==> src/rtl/spi_target.sv <==
// SPI mode-0 target with a 16-byte bus register window, one TX holding byte and an RX byte FIFO.
// Latency: bus ready/rdata one clk after the strobe; RX byte pushed within 1 clk of the 8th synchronized sclk rise.
// Backpressure: none on the bus; a full RX FIFO drops the incoming byte and sets rx_ovf. Optional macro: SPI_TARGET_IRQ_EN.
module spi_target #(
  parameter logic [31:0] BASE_ADDR = 32'h0000_6000,
  parameter int          RX_DEPTH  = 4
) (
  input  logic        clk,
  input  logic        rst,
  input  logic [31:0] addr,
  input  logic [31:0] wdata,
  input  logic [3:0]  wmask,
  input  logic        wen,
  input  logic        ren,
  output logic [31:0] rdata,
  output logic        ready,
  output logic        active,
  input  logic        sclk_in,
  input  logic        cs_n_in,
  input  logic        mosi,
  output logic        miso
`ifdef SPI_TARGET_IRQ_EN
  ,
  output logic        irq
`endif
);

  localparam int          AW       = (RX_DEPTH > 1) ? $clog2(RX_DEPTH) : 1;
  localparam logic [AW:0] FULL_CNT = (AW+1)'(RX_DEPTH);

  typedef enum logic [1:0] {S_IDLE, S_ARMED, S_SHIFT} state_t;

  state_t          r_state;
  logic [1:0]      r_sclk_sync;
  logic [1:0]      r_cs_sync;
  logic [1:0]      r_mosi_sync;
  logic            r_sclk_d;
  logic            r_cs_d;
  logic [7:0]      r_tx_shift;
  logic [7:0]      r_rx_shift;
  logic [2:0]      r_bit_cnt;
  logic            r_load_pend;
  logic [7:0]      r_tx_hold;
  logic            r_tx_free;
  logic            r_enable;
  logic            r_irq_en;
  logic            r_rx_ovf;
  logic [7:0]      r_mem [RX_DEPTH];
  logic [AW-1:0]   r_wr_ptr;
  logic [AW-1:0]   r_rd_ptr;
  logic [AW:0]     r_count;
  logic            r_ready;
  logic [31:0]     r_rdata;

  logic            w_sclk_rise, w_sclk_fall, w_cs_fall, w_cs_rise, w_mosi;
  logic            w_active, w_wr, w_rd;
  logic [1:0]      w_reg;
  logic            w_data_wr, w_ovf_clr, w_ctrl_wr;
  logic            w_empty, w_full, w_pop, w_push, w_accept, w_drop;
  logic [7:0]      w_push_dat;
  logic            w_in_shift, w_frame_start, w_frame_end, w_byte_load, w_tx_take;
  logic [7:0]      w_tx_load_val;
  logic [31:0]     w_rd_mux;
  logic            w_unused;

  // Edge detection works on the synchronized samples only.
  assign w_sclk_rise = r_sclk_sync[1] & ~r_sclk_d;
  assign w_sclk_fall = ~r_sclk_sync[1] & r_sclk_d;
  assign w_cs_fall   = ~r_cs_sync[1] & r_cs_d;
  assign w_cs_rise   = r_cs_sync[1] & ~r_cs_d;
  assign w_mosi      = r_mosi_sync[1];

  // Bus decode.
  assign w_active  = (addr[31:4] == BASE_ADDR[31:4]);
  assign active    = w_active;
  assign w_wr      = wen & w_active;
  assign w_rd      = ren & w_active;
  assign w_reg     = addr[3:2];
  assign w_data_wr = w_wr & (w_reg == 2'd0) & wmask[0] & r_tx_free;
  assign w_ovf_clr = w_wr & (w_reg == 2'd1) & wmask[0] & wdata[3];
  assign w_ctrl_wr = w_wr & (w_reg == 2'd2) & wmask[0];

  // FIFO handshake: a pop frees the slot a same-cycle push into a full FIFO needs.
  assign w_empty    = (r_count == '0);
  assign w_full     = (r_count == FULL_CNT);
  assign w_pop      = w_rd & (w_reg == 2'd0) & ~w_empty;
  assign w_in_shift = (r_state == S_SHIFT);
  assign w_frame_end   = w_in_shift & (w_cs_rise | ~r_enable);
  assign w_frame_start = (r_state == S_ARMED) & r_enable & w_cs_fall;
  assign w_push_dat = {r_rx_shift[6:0], w_mosi};
  assign w_push     = w_in_shift & ~w_frame_end & w_sclk_rise & (r_bit_cnt == 3'd7);
  assign w_accept   = w_push & (~w_full | w_pop);
  assign w_drop     = w_push & w_full & ~w_pop;

  // TX byte boundary: the pending load replaces the shift on the first fall after bit 8.
  assign w_byte_load   = w_in_shift & ~w_frame_end & w_sclk_fall & r_load_pend;
  assign w_tx_take     = (w_frame_start | w_byte_load) & ~r_tx_free;
  assign w_tx_load_val = r_tx_free ? 8'hFF : r_tx_hold;

  // TX_SHIFT idles at all-ones, so its MSB is the idle-high miso outside SHIFT.
  assign miso = r_tx_shift[7];

  assign w_unused = ^{addr[1:0], wdata[31:8], wmask[3:1]};

  // Two-flop synchronizers plus one delayed sample for edge detection.
  always_ff @(posedge clk or posedge rst) begin
    if (rst) begin
      r_sclk_sync <= 2'b00;
      r_cs_sync   <= 2'b11;
      r_mosi_sync <= 2'b00;
      r_sclk_d    <= 1'b0;
      r_cs_d      <= 1'b1;
    end else begin
      r_sclk_sync <= {r_sclk_sync[0], sclk_in};
      r_cs_sync   <= {r_cs_sync[0], cs_n_in};
      r_mosi_sync <= {r_mosi_sync[0], mosi};
      r_sclk_d    <= r_sclk_sync[1];
      r_cs_d      <= r_cs_sync[1];
    end
  end

  // Frame FSM with its shift registers and bit counter.
  always_ff @(posedge clk or posedge rst) begin
    if (rst) begin
      r_state     <= S_IDLE;
      r_tx_shift  <= 8'hFF;
      r_rx_shift  <= 8'h00;
      r_bit_cnt   <= 3'd0;
      r_load_pend <= 1'b0;
    end else begin
      case (r_state)
        S_IDLE: begin
          r_tx_shift  <= 8'hFF;
          r_bit_cnt   <= 3'd0;
          r_load_pend <= 1'b0;
          if (r_enable) r_state <= S_ARMED;
        end
        S_ARMED: begin
          if (!r_enable) begin
            r_state <= S_IDLE;
          end else if (w_cs_fall) begin
            r_state     <= S_SHIFT;
            r_tx_shift  <= w_tx_load_val;
            r_bit_cnt   <= 3'd0;
            r_load_pend <= 1'b0;
          end
        end
        S_SHIFT: begin
          if (w_frame_end) begin
            // A partial byte is simply abandoned: the counter restarts next frame.
            r_state     <= r_enable ? S_ARMED : S_IDLE;
            r_tx_shift  <= 8'hFF;
            r_bit_cnt   <= 3'd0;
            r_load_pend <= 1'b0;
          end else begin
            if (w_sclk_rise) begin
              r_rx_shift <= w_push_dat;
              r_bit_cnt  <= r_bit_cnt + 3'd1;
              if (r_bit_cnt == 3'd7) r_load_pend <= 1'b1;
            end
            if (w_sclk_fall) begin
              if (r_load_pend) begin
                r_tx_shift  <= w_tx_load_val;
                r_load_pend <= 1'b0;
              end else begin
                r_tx_shift <= {r_tx_shift[6:0], 1'b1};
              end
            end
          end
        end
        default: r_state <= S_IDLE;
      endcase
    end
  end

  // TX holding register: bus fills it, a byte boundary drains it.
  always_ff @(posedge clk or posedge rst) begin
    if (rst) begin
      r_tx_hold <= 8'h00;
      r_tx_free <= 1'b1;
    end else if (w_data_wr) begin
      r_tx_hold <= wdata[7:0];
      r_tx_free <= 1'b0;
    end else if (w_tx_take) begin
      r_tx_free <= 1'b1;
    end
  end

  // Control register.
  always_ff @(posedge clk or posedge rst) begin
    if (rst) begin
      r_enable <= 1'b0;
      r_irq_en <= 1'b0;
    end else if (w_ctrl_wr) begin
      r_enable <= wdata[0];
`ifdef SPI_TARGET_IRQ_EN
      r_irq_en <= wdata[1];
`endif
    end
  end

  // Sticky overflow flag; a fresh drop wins over a same-cycle clear.
  always_ff @(posedge clk or posedge rst) begin
    if (rst)            r_rx_ovf <= 1'b0;
    else if (w_drop)    r_rx_ovf <= 1'b1;
    else if (w_ovf_clr) r_rx_ovf <= 1'b0;
  end

  // RX FIFO storage.
  always_ff @(posedge clk) begin
    if (w_accept) r_mem[r_wr_ptr] <= w_push_dat;
  end

  // RX FIFO pointers and occupancy.
  always_ff @(posedge clk or posedge rst) begin
    if (rst) begin
      r_wr_ptr <= '0;
      r_rd_ptr <= '0;
      r_count  <= '0;
    end else begin
      if (w_accept) r_wr_ptr <= r_wr_ptr + 1'b1;
      if (w_pop)    r_rd_ptr <= r_rd_ptr + 1'b1;
      r_count <= r_count + {{AW{1'b0}}, w_accept} - {{AW{1'b0}}, w_pop};
    end
  end

  // Read data mux.
  always_comb begin
    w_rd_mux = 32'h0;
    case (w_reg)
      2'd0: w_rd_mux = w_empty ? 32'h0 : {24'h0, r_mem[r_rd_ptr]};
      2'd1: w_rd_mux = {27'h0, w_in_shift, r_rx_ovf, r_tx_free, w_full, ~w_empty};
      2'd2: w_rd_mux = {30'h0, r_irq_en, r_enable};
      default: w_rd_mux = 32'h0;
    endcase
  end

  // Bus response, one cycle after the strobe.
  always_ff @(posedge clk or posedge rst) begin
    if (rst) begin
      r_ready <= 1'b0;
      r_rdata <= 32'h0;
    end else begin
      r_ready <= w_wr | w_rd;
      r_rdata <= w_rd ? w_rd_mux : 32'h0;
    end
  end

  assign ready = r_ready;
  assign rdata = r_rdata;

`ifdef SPI_TARGET_IRQ_EN
  logic r_irq;
  // Level interrupt, registered from the FIFO/overflow state.
  always_ff @(posedge clk or posedge rst) begin
    if (rst) r_irq <= 1'b0;
    else     r_irq <= r_irq_en & (~w_empty | r_rx_ovf);
  end
  assign irq = r_irq;
`endif

endmodule

==> config.mk <==
export PLATFORM = ihp-sg13g2
export DESIGN_NAME = spi_target
export DESIGN_NICKNAME = d
export VERILOG_FILES = /design/src/rtl/spi_target.sv
export SDC_FILE = /design/constraint.sdc
export NUM_CORES = 1
export LEC_CHECK = 0
export BUFFER_PORTS_ARGS = -buffer_cell sg13g2_buf_2
export CAP_MARGIN = 0
export CORE_MARGIN = 24
export CORE_UTILIZATION = 40
export DETAILED_ROUTE_END_ITERATION = 10
export MAX_ROUTING_LAYER = Metal4
export SLEW_MARGIN = 20
export SYNTH_ARGS = -nofsm -noshare
export SYNTH_HDL_FRONTEND = slang
export SYNTH_SLANG_ARGS = --single-unit
==> constraint.sdc <==
create_clock -name clk -period 1.8 [get_ports clk]
set_clock_uncertainty 0.1 [all_clocks]
set_input_delay 0.36 -clock clk [delete_from_list [all_inputs] [get_ports clk]]
set_output_delay 0.36 -clock clk [all_outputs]
set_load 0.01 [all_outputs]
### Yosys cells after proc, flatten, opt, wreduce, memory -nomap -nowiden

Memory sizes are Yosys's and may differ from the RTL's.
Cells that the tools add are included.

* $add $sub $neg: 5
* equal/unequal tests: 14
* mux-type cells: 35
* bitwise gates (word level): 42
* reductions and logical operators: 11

Operators with widths (number)
* 2-to-1 mux 8 bit: 7
* one-hot mux 8 bit (3 select lines): 2
* 2-to-1 mux 32 bit: 1
* AND 1 bit: 28
* == test 28 x 11 -> 1 bit, second input constant: 1
* 2-to-1 mux 1 bit: 14
* 2-to-1 mux 3 bit: 4
* inverter 1 bit: 10
* one-hot mux 3 bit (3 select lines): 1
* AND reduction 3 bit: 3
* 2-to-1 mux 2 bit: 4
* AND reduction 4 bit: 2
* == test 3 bit, second input constant: 2
* inequality test 2 bit, second input constant: 3
* inequality test 3 x 2 -> 1 bit, second input constant: 2
* one-hot mux 2 bit (3 select lines): 1
* adder 2 x 1 -> 2 bit, second input constant: 2
* == test 2 x 1 -> 1 bit, second input constant: 2
* == test 2 bit, second input constant: 2
* zero test 2 bit: 2
* OR 1 bit: 4
* nonzero test 2 bit: 2
* adder 3 x 1 -> 3 bit: 1
* adder 3 x 1 -> 3 bit, second input constant: 1
* 6 further kinds: 6

* register bits: 80
* bits in writable memories: 32
* input port bits: 75
* logic and storage cells: 127
* memories: 1

Memory list
* r_mem: words 4, bits a word 8, rd ports 1, clocked after memory_dff 0, wr ports 1, line 48 `logic [7:0] r_mem [RX_DEPTH];`

### Depth between registers and ports, before layout

* depth in word-level cells: 12
* mapped depth: 7
* depth with buffers taken out: 5

### Worst setup path after synthesis

Ideal clock, no wire load.

* kind: in2reg
* start: input addr[5]
* end: memory r_mem[1][1]
* library setup time: 122 ps
* arrival time: 1433 ps
* required time: 1578 ps
* setup slack: 145 ps
* stages on the path: 5
* path buffers: 0
* cells stage by stage: or4_1 -> nor4_2 -> nand4_1 -> a21oi_2 -> mux2_1

* longest elaborated chain between the ends: 8

Ends and longest elaborated chain
* from (decl): line 10 `input logic [31:0] addr,`
* == test 28 x 11 -> 1 bit: line 74 `assign w_active = (addr[31:4] == BASE_ADDR[31:4]);`
* AND 1 bit: line 77 `assign w_rd = ren & w_active;`
* AND 1 bit (2 in a row): line 86 `assign w_pop = w_rd & (w_reg == 2'd0) & ~w_empty;`
* OR 1 bit: line 92 `assign w_accept = w_push & (~w_full | w_pop);`
* AND 1 bit: line 92
* 2-to-1 mux 1 bit: line 211 `if (w_accept) r_mem[r_wr_ptr] <= w_push_dat;`
* 2-to-1 mux 1 bit (not written as such): line 211
* to (decl): line 48

No other way between the ends.

### Final worst setup path

* start: input addr[5]
* end: output active

* longest elaborated chain between the ends: 1

Ends and longest elaborated chain
* == test 28 x 11 -> 1 bit: line 74
* to (decl): line 17 `output logic active,`

No other way between the ends.

==> results.md <==
- XOR/XNOR share of the synthesized area: 0.976%
- Worst slew pin tran: 0.462 ns
- Pin count of the biggest net entering global routing: 17
- Pre-CTS WS: 0.0411 ns
- Cell Chain, Critical Path: buf_2, or4_1, nor4_2, and3_2, buf_2
- RSZ-0062 raised after global routing: no
- Part of the cycle the worst path needs: 89.1%
- Worst path slowest cell: and3_2
- GPL Wtd Cong: 0.745
- Die area: 0.0340 mm2
- PwrDens: 443 mW/mm2
- Post-CTS sizing: 0
- CTS H-tree lvls: 4
- Vias per inst: 5.81
- Final Slew Violations: 0
- Delay-heaviest family, CP: simple AND/OR/NAND/NOR gates
- Post-synth cell types: 33
- First-pass DRT Iterations: 4
- Maxcap violations: 0
- Total grt overflow: 0
- Crit path time final: 1.60 ns
- Fillers: 1012
- Cell area after synthesis: 0.00743 mm2
- Die W: 184 um
- Compound-Gate Fraction of Synth Area: 5.69%
- Most used cell, CP: buf_2
- Rel. slew slack: 81.6%
- Sequential-to-total area share from yosys stat: 58.0%
- Outcome: finished with violations
- Number of buffers created by CTS: 17
- Core box area: 0.0180 mm2
- Setup crit end kind: output pin
- Iter 0 DRT Violations: 96
- CP Class: input pin to output pin
- Die height: 184 um
- Synth Instances: 350
- Crit path from: addr[5]
- Top layer in use: Metal4
- Metal3 WL: 6600 um
- Initial Util: 41.2%
- Initial antenna violation count: 0
- CTS tree: built
- Worst-Skew Late Latency: 0.33 ns
- DP Wirelength: 10300 um
- Final wirelength: 13600 um
- Hold_sp: cs_n_in
- Setup TNS: 0 ns
- Leak: 622 nW
- Simple-Gate Fraction of Synth Area: 13.0%
- Wire length on Metal2: 6850 um
- CP Launch Type: input pin
- WP data arrival: 1.14 ns
- Final worst slack: 0.197 ns
- Crit-path max cell delay: 0.22 ns
- Setup violations, final: 0
- ANT cells: 0
- DRC viols: 0
- Metal4 wire length: 115 um
- Storage element area: 0.00431 mm2
- Critical path buffer and inverter count: 2
- Multi-input logic area: 0.00278 mm2
- CTS sink count: 88
- Clk slew on worst S/H paths: 0.03 ns
- Main combinational cell family by area after synthesis: multiplexers
- All-Layer GR Usage: 7.68%
- Synth Register Bits: 88
- Vias in the first global route: 3139
- Maximum VDD drop: 4.72 mV
- Layout Nets: 553
- Vias: 2810
- Tap Cells: 0
- Clock tree buffer depth: 2
- Max-fanout violation count: 1
- Failing checks: max-fanout violations
- Yosys warnings: 1
- Mean post-synth cell area: 21.2 um2
- First-pass GRT wire length: 21200 um
- Worst Hold Class: input pin to flop
- Wirelength per Cell: 28.0 um
- Reg2reg start: r_sclk_sync[1]
- # IOs: 110
- Area delta synth->final: 19.2%
- FP Rows: 35
- Worst Path Required: 1.34 ns
- Post-route antenna net violation count: 0
- CTS root buf: buf_4
- Most frequent cells in the layout: dfrbpq_1 (88), buf_2 (58), mux2_1 (56)
- Prevailing post-synth register cell: dfrbpq_1
- Layout cell share with drive strength beyond 1: 18.0%
- Crit-path max FO: 6
- Fmax achieved: 624 MHz
- Fin. Hold Viols: 0
- Most common cell after layout, fill and taps aside: dfrbpq_1
- Number of port buffers: 56
- Post-synthesis mux area share: 17.8%
[state kept, by name (all words and copies together) (netlist names), 2 cells and up]
name         cells
r_rx_shift       7
rdata            8
r_mosi_sync      2
r_tx_shift       8
r_sclk_sync      2
r_tx_hold        8
r_state          2
r_cs_sync        2
r_bit_cnt        3
r_rd_ptr         2
r_mem           32
r_count          3
r_wr_ptr         2
[cell usage after synthesis (all sizes together) (2+ instances only)]
cell type / count / area [um2]
and3: 4 / 50.8
nand4: 11 / 120
o21ai: 22 / 200
mux2: 56 / 1020
a221oi: 4 / 58.1
nand2: 22 / 160
nand3b: 2 / 25.4
dfrbpq: 88 / 4310
and4: 4 / 58.1
nor4: 9 / 120
xnor2: 4 / 58.1
mux4: 8 / 305
nor2b: 6 / 54.4
nor3: 7 / 63.5
and2: 9 / 81.6
inv: 15 / 81.6
nand2b: 3 / 32.7
nor2: 14 / 102
nand3: 7 / 63.5
a21oi: 15 / 152
buf: 33 / 243
[stage by stage]
step                cells  total power, mW  utilization, %  hold WS, ns  instance area (um2)
floorplan             404             2.71               -       0.0836                 7830
global placement      457             2.75            46.5       0.0836                 8390
detailed placement    457             2.75            46.5       0.0877                 8390
CTS                   484             3.95            49.1       0.0164                 8860
global route          484             4.04            49.1      0.00716                 8860
finish                484             3.92            49.1       0.0322                 8860
[metal layers]
layer   vias up  GRT usage (%)
Metal5        -              -
Metal4        0              0
Metal3       20           9.58
Metal2     1279           12.9
Metal1     1511              -
[final cells by class]
cell class / instances / share of cell area [%]
tie cells: 56 / 4.59
multi-input cells: 212 / 31.4
repair buffers: 88 / 9.52
clock buffers: 17 / 4.42
flip-flops and latches: 88 / 48.6
inverters: 15 / 0.921
clock inverters: 8 / 0.491
[repair_timing]
| action | in CTS | in global routing |
|---|---|---|
| endpoints found under the hold margin | 2 | 0 |
| setup endpoints to repair | 0 | 0 |
| setup buffers | 0 | 0 |
| hold buffers | 2 | 0 |
[logic make-up (layout without fill, tap and decap cells)]
kind of cell | after synthesis | after routing
other | 2 | 56
multiplexers | 64 | 64
buffers and inverters | 48 | 128
AND/OR/NAND/NOR | 101 | 101
AO/OA/AOI/OAI | 42 | 42
flip-flops | 88 | 88
XOR/XNOR | 5 | 5
[power breakdown]
group / internal [mW] / switching (mW) / total [mW]
sequential: 2.63 / 0.00381 / 2.63
clock: 0.683 / 0.507 / 1.19
combinational: 0.0390 / 0.0590 / 0.0980
total: 3.35 / 0.570 / 3.92
[path summary, 6_finish.rpt]
check,to,slack [ns],cells past startpoint
setup / recovery,active,0.20,5
hold / removal,r_cs_sync[0],0.03,2
setup reg to reg,r_mem[2][0],0.21,6
hold reg to reg,r_mosi_sync[1],0.10,0
max in group asynchronous,r_sclk_sync[0],0.90,4
min in group asynchronous,rdata[7],0.32,2
(Power assumes the default switching activity.)
